[src/rtl/timer_set_ctrl.sv]
// Front-panel controller for a chain of BCD timer digit counters: button edges -> presets, run control, expiry.
// Optional TIMER_SET_AUTOREPEAT_EN adds hold-to-repeat on inc/dec while editing.
module timer_set_ctrl #(
  parameter int unsigned DIGITS      = 4,
  parameter logic [3:0]  MAX_DIGIT   = 4'd9,
  parameter logic [15:0] REPEAT_DLY  = 16'd500,
  parameter logic [15:0] REPEAT_RATE = 16'd100
) (
  input  logic                  Clk,
  input  logic                  reset,
  input  logic                  btn_mode,
  input  logic                  btn_inc,
  input  logic                  btn_dec,
  input  logic                  btn_run,
  input  logic                  btn_clear,
  input  logic                  dir_sel,
  input  logic [4*DIGITS-1:0]   Count_in,
  output logic [4*DIGITS-1:0]   Init_value,
  output logic                  set_time,
  output logic                  start,
  output logic                  pause,
  output logic                  stop,
  output logic                  UpOrDown,
  output logic [2:0]            sel_digit,
  output logic [1:0]            state_o,
  output logic                  expired
);

  typedef enum logic [1:0] {
    ST_SET  = 2'b00,
    ST_RUN  = 2'b01,
    ST_HOLD = 2'b10,
    ST_DONE = 2'b11
  } state_t;

  localparam logic [2:0] LAST_SEL = 3'(DIGITS - 1);

  state_t     state_q, state_d;
  logic [3:0] init_q [DIGITS];
  logic [3:0] init_d [DIGITS];
  logic [2:0] sel_q, sel_d;
  logic       set_time_q, set_time_d;
  logic       start_q, start_d;
  logic       pause_q, pause_d;
  logic       stop_q, stop_d;
  logic       updown_q, updown_d;
  logic       expired_q, expired_d;
  logic       first_q, first_d;
  logic [4:0] prev_q, prev_d;

  logic       e_run, e_clear, e_mode, e_inc, e_dec;
  logic       presets_zero;
  logic       run_go;
  logic       rpt_step;
  logic [3:0] cur_digit;

  assign e_run   = btn_run   & ~prev_q[4];
  assign e_clear = btn_clear & ~prev_q[3];
  assign e_mode  = btn_mode  & ~prev_q[2];
  assign e_inc   = btn_inc   & ~prev_q[1];
  assign e_dec   = btn_dec   & ~prev_q[0];

`ifdef TIMER_SET_AUTOREPEAT_EN
  logic [15:0] hold_q, hold_d;
  logic        rep_q, rep_d;

  // rep_q selects the interval: REPEAT_DLY before the first repeat, REPEAT_RATE after.
  always_comb begin
    hold_d   = '0;
    rep_d    = 1'b0;
    rpt_step = 1'b0;
    if (state_q == ST_SET && (btn_inc ^ btn_dec)) begin
      if (e_inc | e_dec) begin
        hold_d = 16'd1;
      end else if ((!rep_q && hold_q == REPEAT_DLY) || (rep_q && hold_q == REPEAT_RATE)) begin
        rpt_step = 1'b1;
        hold_d   = 16'd1;
        rep_d    = 1'b1;
      end else begin
        hold_d = hold_q + 16'd1;
        rep_d  = rep_q;
      end
    end
  end

  always_ff @(posedge Clk or posedge reset) begin
    if (reset) begin
      hold_q <= '0;
      rep_q  <= 1'b0;
    end else begin
      hold_q <= hold_d;
      rep_q  <= rep_d;
    end
  end
`else
  logic unused_repeat;
  assign unused_repeat = ^{REPEAT_DLY, REPEAT_RATE};
  assign rpt_step      = 1'b0;
`endif

  always_comb begin
    presets_zero = 1'b1;
    cur_digit    = '0;
    for (int unsigned i = 0; i < DIGITS; i++) begin
      if (init_q[i] != '0) presets_zero = 1'b0;
      if (sel_q == 3'(i)) cur_digit = init_q[i];
    end
  end

  // A refused run edge (down-count from all-zero presets) lets lower-priority edges through.
  assign run_go = e_run && (updown_q || !presets_zero);

  always_comb begin
    state_d    = state_q;
    init_d     = init_q;
    sel_d      = sel_q;
    set_time_d = 1'b0;
    start_d    = start_q;
    pause_d    = pause_q;
    stop_d     = stop_q;
    updown_d   = updown_q;
    expired_d  = expired_q;
    first_d    = 1'b0;
    prev_d     = {btn_run, btn_clear, btn_mode, btn_inc, btn_dec};

    unique case (state_q)
      ST_SET: begin
        updown_d = dir_sel;
        if (run_go) begin
          state_d = ST_RUN;
          start_d = 1'b1;
          pause_d = 1'b0;
          first_d = 1'b1;
        end else if (e_clear) begin
          for (int unsigned i = 0; i < DIGITS; i++) init_d[i] = '0;
          sel_d      = '0;
          set_time_d = 1'b1;
        end else if (e_mode) begin
          sel_d = (sel_q == LAST_SEL) ? '0 : sel_q + 3'd1;
        end else if ((e_inc ^ e_dec) || rpt_step) begin
          for (int unsigned i = 0; i < DIGITS; i++) begin
            if (sel_q == 3'(i)) begin
              if ((e_inc ^ e_dec) ? e_inc : btn_inc)
                init_d[i] = (cur_digit == MAX_DIGIT) ? '0 : cur_digit + 4'd1;
              else
                init_d[i] = (cur_digit == '0) ? MAX_DIGIT : cur_digit - 4'd1;
            end
          end
          set_time_d = 1'b1;
        end
      end
      ST_RUN: begin
        if (e_run) begin
          state_d = ST_HOLD;
          pause_d = 1'b1;
        end else if (e_clear) begin
          state_d    = ST_SET;
          start_d    = 1'b0;
          pause_d    = 1'b0;
          set_time_d = 1'b1;
        end else if (!first_q && !updown_q && Count_in == '0) begin
          state_d   = ST_DONE;
          start_d   = 1'b0;
          stop_d    = 1'b1;
          expired_d = 1'b1;
        end
      end
      ST_HOLD: begin
        if (e_run) begin
          state_d = ST_RUN;
          pause_d = 1'b0;
          first_d = 1'b1;
        end else if (e_clear) begin
          state_d    = ST_SET;
          start_d    = 1'b0;
          pause_d    = 1'b0;
          set_time_d = 1'b1;
        end
      end
      ST_DONE: begin
        if (e_clear) begin
          state_d    = ST_SET;
          stop_d     = 1'b0;
          expired_d  = 1'b0;
          set_time_d = 1'b1;
        end
      end
      default: state_d = ST_SET;
    endcase
  end

  always_ff @(posedge Clk or posedge reset) begin
    if (reset) begin
      state_q    <= ST_SET;
      for (int unsigned i = 0; i < DIGITS; i++) init_q[i] <= '0;
      sel_q      <= '0;
      set_time_q <= 1'b0;
      start_q    <= 1'b0;
      pause_q    <= 1'b0;
      stop_q     <= 1'b0;
      updown_q   <= 1'b1;
      expired_q  <= 1'b0;
      first_q    <= 1'b0;
      prev_q     <= '0;
    end else begin
      state_q    <= state_d;
      init_q     <= init_d;
      sel_q      <= sel_d;
      set_time_q <= set_time_d;
      start_q    <= start_d;
      pause_q    <= pause_d;
      stop_q     <= stop_d;
      updown_q   <= updown_d;
      expired_q  <= expired_d;
      first_q    <= first_d;
      prev_q     <= prev_d;
    end
  end

  always_comb begin
    Init_value = '0;
    for (int unsigned i = 0; i < DIGITS; i++) Init_value[4*i +: 4] = init_q[i];
  end

  assign set_time  = set_time_q;
  assign start     = start_q;
  assign pause     = pause_q;
  assign stop      = stop_q;
  assign UpOrDown  = updown_q;
  assign sel_digit = sel_q;
  assign state_o   = state_q;
  assign expired   = expired_q;

endmodule

[config.mk]
export PLATFORM = ihp-sg13g2
export DESIGN_NAME = timer_set_ctrl
export DESIGN_NICKNAME = d
export VERILOG_FILES = /design/src/rtl/timer_set_ctrl.sv
export SDC_FILE = /design/constraint.sdc
export NUM_CORES = 1
export LEC_CHECK = 0
export BUFFER_PORTS_ARGS = -buffer_cell sg13g2_buf_2
export CAP_MARGIN = 0
export CORE_UTILIZATION = 40
export CTS_CLUSTER_DIAMETER = 50
export DETAILED_ROUTE_END_ITERATION = 16
export PLACE_DENSITY = 0.73
export SKIP_CTS_REPAIR_TIMING = 1
export SYNTH_ARGS = -nofsm -noshare
export SYNTH_HDL_FRONTEND = slang
export SYNTH_SLANG_ARGS = --single-unit
[constraint.sdc]
create_clock -name Clk -period 1.7 [get_ports Clk]
set_clock_uncertainty 0.05 [all_clocks]
set_input_delay 0.17 -clock Clk [delete_from_list [all_inputs] [get_ports Clk]]
set_output_delay 0.17 -clock Clk [all_outputs]
set_load 0.01 [all_outputs]
==> results of run 1 <==
==> synth_stat cells, drive strengths merged (3+ instances only) <==
cell type	n
nor2	11
a22oi	3
a221oi	6
o21ai	29
nand2b	21
nand4	8
nor2b	8
buf	6
nor4	7
inv	9
a21oi	8
mux4	4
nand3	7
mux2	4
dfrbpq	32
nor3	5
nand2	15
==> stage by stage <==
stage               hold WS, ns  setup WS, ns  cells  TNS [ns]  power, mW
floorplan                0.1522        0.2646    192         0      2.245
global placement         0.2247      -0.05721    256   -0.1339      2.547
detailed placement       0.2257       -0.1205    256   -0.3939      2.569
CTS                    -0.01852      -0.06219    265   -0.1811      2.934
global route            0.01622      0.009962    274         0      3.134
finish                  0.03349        0.1119    274         0      2.950
==> worst paths after layout <==
path                            cells past startpoint                          to  slack [ns]
worst max-delay path                                8   Init_value[9]$_DFFE_PP0P_        0.11
worst min-delay path                                2        UpOrDown$_DFFE_PP1P_        0.03
worst max register to register                      8   Init_value[9]$_DFFE_PP0P_        0.11
worst min register to register                      2           start$_DFFE_PP0P_        0.25
max in group asynchronous                           3           pause$_DFFE_PP0P_        1.02
min in group asynchronous                           2  Init_value[12]$_DFFE_PP0P_        0.26
==> logic make-up (layout without fill, tap and decap cells) <==
family	after synthesis	after routing	share of synthesized area
AOI/OAI and AO/OA	48	48	0.1484
xor gates and xnor gates	2	2	0.008865
buffers and inverters	15	97	0.05319
DFF	32	32	0.4787
muxes	8	8	0.06870
and+or+nand+nor	87	87	0.2421
==> layout make-up <==
type                       instances  share of cell area
multi-input combinational        145              0.3842
timing repair buffer              79              0.1794
clock buffer                       9             0.03262
sequential                        32              0.3915
inverter                           9             0.01223
==> state kept, by name (all words and copies together) (netlist names) <==
name / count
Init_value: 16
prev_q: 5
sel_digit: 3
state_o: 2
UpOrDown: 1
expired: 1
first_q: 1
pause: 1
set_time: 1
start: 1
==> layer usage <==
layer,global-route usage,wire length [microns],part of all wire,vias to the layer above
Metal2,0.1836,3980,0.54,767
Metal3,0.09778,2943,0.40,67
Metal1,-,-,-,896
Metal4,0.0009088,389,0.053,2
Metal5,0,27,0.0037,-
==> power breakdown <==
group          switching (mW)  internal, mW
clock network           0.165         0.193
registers               0.154          1.31
logic                   0.569         0.561
==> metrics.md, run 1 <==
| Metric | Value |
|---|---|
| Status | `complete, no violations` |
| Worst Max-Slew Pin Slew | `between 0.3 and 0.4 ns` |
| Share of layout cells above drive strength 1 | `0.2482` |
| Area contributors post-synth | `dfrbpq_1, o21ai_1, nand2b_1` |
| Worst-path fanout max | `7` |
| DR iter-0 viols | `~150` |
| Share of the synthesized area in the top cell type | `0.4787` |
| Final count of hold timing violations | `0` |
| Number of buffer and inverter stages on the critical path | `3` |
| Initial Util | `0.4197` |
| Multi-input logic area | `between 0.0015 and 0.002 sq mm` |
| Setup crit start | `Init_value[9]$_DFFE_PP0P_` |
| GR Overflow Total | `0` |
| Core footprint | `between 0.007 and 0.008 sq mm` |
| Rel. slew slack | `0.8583` |
| Drt wl/cell | `between 20 and 30 microns` |
| Mapped Nets | `roughly 220` |
| Ys flop type | `dfrbpq_1` |
| Hold path startpoint | `dir_sel` |
| Critical path cell sequence | `or4_1 -> nor3_1 -> nand4_1 -> buf_2 -> buf_1 -> a221oi_1 -> buf_2 -> mux2_1` |
| Largest net degree at the start of global routing | `9` |
| RSZ-0062 raised after global routing | `no` |
| H-tree levels | `3` |
| # nets final | `300` |
| Setup crit end kind | `register` |
| Routed Antenna Nets | `0` |
| Clock Tree Buf Depth | `2` |
| Max Slew Vio Count | `0` |
| Clk Tree Root Cell | `buf_4` |
| Die Wd | `roughly 130 microns` |
| Required time of the critical path | `about 1.8 ns` |
| Yosys warns | `1` |
| First-pass GRT wire length | `about 12000 microns` |
| GR Util All Layers | `0.06779` |
| Area of the mapped netlist | `about 0.0033 sq mm` |
| Vias in the first global route | `around 1700` |
| Max-Cap Viols | `0` |
| Leak Pwr | `255.3 nW` |
| Area after DPL | `0.003749 sq mm` |
| Syn Inst Count | `between 150 and 200` |
| Clk sinks | `32` |
| Post-layout min period | `~1.6 ns` |
| Pins over their fanout limit | `0` |
| Final Cell Area | `about 0.004 sq mm` |
| CP arrival | `around 1.6 ns` |
| Commonest non-fill, non-tap cell in the layout | `buf_2` |
| Area delta synth->final | `22.27%` |
| Detail Placement HPWL | `5795 microns` |
| Worst-Skew Late Latency | `around 0.22 ns` |
| Tap cells | `0` |
| Crit Path Class | `register to register` |
| Tcrit/Tclk final | `0.9342` |
| Critical-path top delay cell | `or4_1` |
| Final setup viols | `0` |
| Post-synth top area cell | `dfrbpq_1` |
| Top-level I/O count | `51` |
| CP startpoint kind | `register` |
| Crit-path leading delay family | `simple AND/OR/NAND/NOR gates` |
| Initial antenna violation count | `0` |
| Site Rows | `23` |
| Die Ht | `approximately 130 microns` |
| Total wire length | `~7300 microns` |
| Count of cell types in the netlist | `27` |
| RR Startpoint | `Init_value[9]$_DFFE_PP0P_` |
| Clk pin slew, worst setup/hold paths | `around 0.04 ns` |
| Most frequent cells in the layout | `buf_2, dfrbpq_1, o21ai_1` |
| Most frequent CP cell | `buf_2` |
| Routability cong. | `between 0.5 and 0.6` |
| Critical Path Max Stage Delay | `0.22 ns` |
| DRC | `0` |
| Maximum vdd drop | `~4.9 mV` |
| IO buf count | `50` |
| Register area | `~0.0016 sq mm` |
| Die area | `0.01575 sq mm` |
| CTS tree | `done` |
| # diodes | `0` |
| Detailed Routing Iterations Pass 1 | `4` |
| Fill cells | `465` |
| Fmax | `629.7 MHz` |
| Mean Syn Cell Area | `roughly 17 sq um` |
| Vias | `between 1500 and 2000` |
| Seq cells post-synth | `32` |
| Drt via density | `~6.3` |
| HP Class | `input pin to register` |
| Final design utilization | `0.5131` |
| Cell area power density | `736.6 mW/mm^2` |
| Total CTS buffers | `9` |
| Seq/Total Area, Yosys | `0.4787` |
Power figures use the tool's default switching activity.
==> run 2, diff against run 1 <==
Settings changed: RECOVER_POWER set to 25.
==> run 2 against run 1 <==
Effect of this change:
- design area is 0.23% lower
- critical endpoint unchanged
- clock power is essentially flat
- largest cell class unchanged
- flip-flop and latch count did not move
- sequential share of layout area rose by 0.089 points
- via count is 1.2% lower
- global-route usage unchanged
- final cell count stayed put
- power about the same
- setup slack got worse by 0.0014 ns
- die area is the same
- hold slack got worse by 0.0034 ns
==> metrics.md, run 2 (synthesis gave the netlist of run 1 again) <==
| Metric | Value |
|---|---|
| Status | `complete, no violations` |
| Most frequent CP cell | `buf_2` |
| Die Ht | `125.5 microns` |
| Total CTS buffers | `9` |
| Most frequent cells in the layout | `buf_2, dfrbpq_1, o21ai_1` |
| Worst R2R End | `Init_value[9]$_DFFE_PP0P_` |
| RSZ-0062 raised after global routing | `no` |
| Fill cells | `468` |
| Die area | `0.01575 sq mm` |
| RR Startpoint | `Init_value[9]$_DFFE_PP0P_` |
| # nets final | `300` |
| Largest net degree at the start of global routing | `9` |
| Max FFs per register | `16` |
| Critical path cell sequence | `or4_1 -> nor3_1 -> nand4_1 -> buf_2 -> buf_1 -> a221oi_1 -> buf_2 -> mux2_1` |
| Maximum vdd drop | `a little over 6 mV` |
| HP Class | `input pin to register` |
| Fmax | `approximately 630 MHz` |
| Required time of the critical path | `around 1.8 ns` |
| Metal3 Wirelength | `2997 microns` |
| IO buf count | `50` |
| Max-Cap Viols | `0` |
| Setup ws final | `0.1105 ns` |
| Pwr Total | `about 3 mW` |
| H-tree levels | `3` |
| Drt via density | `6.248` |
| Setup crit end kind | `register` |
| Post-layout min period | `~1.6 ns` |
| Worst-path fanout max | `7` |
| First-pass GRT wire length | `~12000 microns` |
| CP startpoint kind | `register` |
| Routed Antenna Nets | `0` |
| DRC | `0` |
| Leak Pwr | `254.9 nW` |
| Rel. slew slack | `0.8612` |
| Pins over their fanout limit | `0` |
| Area delta synth->final | `21.99%` |
| GR Overflow Total | `0` |
| Tcrit/Tclk final | `0.9350` |
| Drt wl/cell | `between 20 and 30 microns` |
| Clk Tree Root Cell | `buf_4` |
| CTS tree | `done` |
| Worst-Skew Late Latency | `~0.23 ns` |
| Multi-input logic area | `approximately 0.0015 sq mm` |
| Initial antenna violation count | `0` |
| Pre-CTS WS | `-0.1205 ns` |
| Final design utilization | `0.5120` |
| Share of layout cells above drive strength 1 | `0.2299` |
| Final count of hold timing violations | `0` |
| DR WL Metal4 | `between 200 and 300 microns` |
| Crit path capture | `Init_value[9]$_DFFE_PP0P_` |
| Crit Path Class | `register to register` |
| Die Wd | `between 100 and 150 microns` |
| Clk sinks | `32` |
| GR Util All Layers | `0.06779` |
| Critical Path Max Stage Delay | `roughly 0.22 ns` |
| Site Rows | `23` |
| Max Slew Vio Count | `0` |
| Total wire length | `between 7000 and 8000 microns` |
| Slack of the worst reg-to-reg path | `0.11 ns` |
| Detail Placement HPWL | `5795 microns` |
| Wl on Metal2 | `4034 microns` |
| DR iter-0 viols | `roughly 120` |
| CP arrival | `1.65 ns` |
| Core footprint | `roughly 0.0078 sq mm` |
| Detailed Routing Iterations Pass 1 | `4` |
| # diodes | `0` |
| Register area | `~0.0016 sq mm` |
| Worst Max-Slew Pin Slew | `between 0.3 and 0.4 ns` |
| Commonest non-fill, non-tap cell in the layout | `buf_2` |
| Clock Tree Buf Depth | `2` |
| Top-level I/O count | `51` |
| Vias in the first global route | `between 1500 and 2000` |
| WHS | `approximately 0.030 ns` |
| Clk pin slew, worst setup/hold paths | `roughly 0.040 ns` |
| Setup crit start | `Init_value[9]$_DFFE_PP0P_` |
| Final setup viols | `0` |
| Worst reg2reg path depth | `8` |
| Tap cells | `0` |
| Cell area power density | `~740 mW/mm^2` |
| Vias | `1712` |
| Critical-path top delay cell | `or4_1` |
| Routability cong. | `0.5419` |
| Initial Util | `0.4197` |
## run 2: worst min-delay path by stage
stage                        start                   end  slack [ns]  cells after the start
after floorplan            btn_dec   prev_q[0]$_DFF_PP0_        0.15                      0
after global placement    btn_mode   prev_q[2]$_DFF_PP0_        0.22                      1
after detailed placement   btn_run   prev_q[4]$_DFF_PP0_        0.23                      1
after CTS                  btn_dec   prev_q[0]$_DFF_PP0_       -0.02                      1
after global routing       dir_sel  UpOrDown$_DFFE_PP1P_        0.02                      2
final                      dir_sel  UpOrDown$_DFFE_PP1P_        0.03                      2
## run 2: report_power, final
group	internal, mW	switching [mW]
clock network	0.193	0.167
registers	1.31	0.152
logic	0.560	0.567
total	2.06	0.886
## run 2: per-stage QoR
stage / cell area, sq um / setup TNS [ns] / instances
CTS: 3879 / -0.1811 / 265
detailed placement: 3749 / -0.3939 / 256
floorplan: 3275 / 0 / 192
global route: 3995 / 0 / 274
finish: 3995 / 0 / 274
global placement: 3749 / -0.1339 / 256
## run 2: layout make-up
class                           count  area share
Multi-Input combinational cell    145      0.3851
Clock buffer                        9     0.03270
Inverter                            9     0.01226
Timing Repair Buffer               79      0.1776
Sequential cell                    32      0.3924
## run 2: critical path: cells and delay by family (launching register included)
family | cells | cell delay, ns
compound gates | 1 | 0.15
buf+inv | 3 | 0.41
flops | 1 | 0.21
mux | 1 | 0.16
simple gates | 3 | 0.50
## run 2: routing by layer
layer	track usage	part of all wire	vias up
Metal1	-	-	896
Metal3	0.09778	0.41	66
Metal4	0.0009088	0.040	0
Metal2	0.1836	0.55	750
Metal5	0	0	-
==> run 3, diff against run 2 <==
Settings changed: CORE_MARGIN set to 20, CTS_BUF_LIST set to sg13g2_buf_2.
Clock period 1.7 ns to 1.6 ns, I/O delays scaled along.
==> run 3 against run 2 <==
Effect of this change:
- critical path depth is 1 lower
- wire length grew 0.68%
- utilization rose by 0.24 points
- register-to-register slack lost 0.05 ns
- critical endpoint is now Init_value[1]$_DFFE_PP0P_
- largest power group unchanged
- highest routed layer unchanged
==> metrics.md, run 3 (synthesis gave the netlist of run 1 again) <==
| Metric | Value |
|---|---|
| Status | `complete, no violations` |
| Final count of hold timing violations | `0` |
| Detail Placement HPWL | `between 5000 and 6000 microns` |
| Site Rows | `23` |
| Pins over their fanout limit | `0` |
| Share of layout cells above drive strength 1 | `0.2211` |
| First-pass GRT wire length | `11180 microns` |
| DRC | `0` |
| Setup crit end kind | `register` |
| Worst Max-Slew Pin Slew | `between 0.3 and 0.4 ns` |
| Tcrit/Tclk final | `0.9650` |
| Fill cells | `around 460` |
| Register area | `about 0.0016 sq mm` |
| Final setup viols | `0` |
| Clock Tree Buf Depth | `2` |
| Fmax | `about 650 MHz` |
| Number of buffer and inverter stages on the critical path | `2` |
| Post-Layout Cell Count | `approximately 290` |
| Area delta synth->final | `23.21%` |
| Critical Path Max Stage Delay | `roughly 0.22 ns` |
| GR Util All Layers | `0.05904` |
| Rel. slew slack | `0.8678` |
| Critical path cell sequence | `or4_1 -> nor3_1 -> nand4_1 -> buf_1 -> a221oi_1 -> buf_2 -> mux2_1` |
| Crit Path Class | `register to register` |
| Final design utilization | `0.5143` |
| Placed insts | `approximately 260` |
| IO buf count | `50` |
| Pwr Total | `slightly above 3 mW` |
| Drt wl/cell | `25.87 microns` |
| Die Ht | `130.5 microns` |
| Core footprint | `slightly below 0.008 sq mm` |
| Post-layout min period | `between 1.5 and 2 ns` |
| Largest net degree at the start of global routing | `9` |
| Max FFs per register | `16` |
| # nets final | `about 310` |
| Maximum vdd drop | `between 5 and 6 mV` |
| Initial Util | `0.4174` |
| Max Slew Vio Count | `0` |
| Routed Antenna Nets | `0` |
| Detailed Routing Iterations Pass 1 | `4` |
| Total CTS buffers | `9` |
| Max-Cap Viols | `0` |
| GR Overflow Total | `0` |
| HP Class | `input pin to async pin` |
| Drt via density | `6.193` |
| Initial antenna violation count | `0` |
| Leak Pwr | `between 200 and 300 nW` |
| CP startpoint kind | `register` |
| Most frequent cells in the layout | `buf_2, buf_1, dfrbpq_1` |
| Commonest non-fill, non-tap cell in the layout | `buf_2` |
| Critical-path top delay cell | `a221oi_1` |
| CP arrival | `between 1.5 and 2 ns` |
| Multi-input logic area | `between 0.0015 and 0.002 sq mm` |
| Total wire length | `about 7400 microns` |
| DR iter-0 viols | `between 100 and 150` |
| Cell area power density | `approximately 760 mW/mm^2` |
| Clk sinks | `32` |
| Top-level I/O count | `51` |
| Crit-path leading delay family | `simple AND/OR/NAND/NOR gates` |
| Die area | `about 0.017 sq mm` |
| Tap cells | `0` |
| Die Wd | `130.5 microns` |
| Vias in the first global route | `roughly 1700` |
| Vias | `roughly 1800` |
| H-tree levels | `3` |
| RSZ-0062 raised after global routing | `no` |
| CTS tree | `done` |
| Worst-Skew Late Latency | `~0.24 ns` |
| # diodes | `0` |
| Worst-path fanout max | `8` |
| Clk pin slew, worst setup/hold paths | `0.05 ns` |
| Required time of the critical path | `roughly 1.7 ns` |
| Clk Tree Root Cell | `buf_2` |
| Routability cong. | `0.5684` |
==> run 3: area by class of cell <==
cell class              count  share of cell area
clock buffers               9             0.02023
inverters                   9             0.01214
multi-input cells         145              0.3813
flip-flops and latches     32              0.3885
repair buffers             90              0.1978
==> run 3: per-layer routing <==
metal,vias to the layer above,wire length (microns),global-route usage
Metal1,916,-,-
Metal5,-,0,0
Metal2,803,4135,0.1529
Metal3,46,3082,0.09117
Metal4,0,153,0
==> run 3: report_power, final <==
group          internal (mW)  switching (mW)
sequential              1.39           0.162
combinational          0.631           0.614
clock                  0.110           0.170
total                   2.13           0.947
==> run 3: worst paths after layout <==
check	slack, ns	end	cells after the start	startpoint
setup / recovery	0.06	Init_value[1]$_DFFE_PP0P_	7	Init_value[10]$_DFFE_PP0P_
hold / removal	0.19	sel_digit[0]$_DFFE_PP0P_	2	reset
setup reg to reg	0.06	Init_value[1]$_DFFE_PP0P_	7	Init_value[10]$_DFFE_PP0P_
hold reg to reg	0.25	start$_DFFE_PP0P_	2	start$_DFFE_PP0P_
max in group asynchronous	1.00	Init_value[3]$_DFFE_PP0P_	3	reset
min in group Clk	0.22	state_o[1]$_DFFE_PP0P_	6	Count_in[2]
==> run 3: metrics by stage <==
step	area (sq um)	TNS, ns	hold slack (ns)	worst slack [ns]
5_1_grt	4035	0	0.1902	0.003000
2_1_floorplan	3275	0	0.1422	0.1646
3_5_place_dp	3787	-0.04385	0.2155	-0.03130
4_1_cts	3868	-0.08347	-0.04835	-0.03779
6_report	4035	0	0.1947	0.05607
3_3_place_gp	3787	-0.005439	0.2132	-0.005439
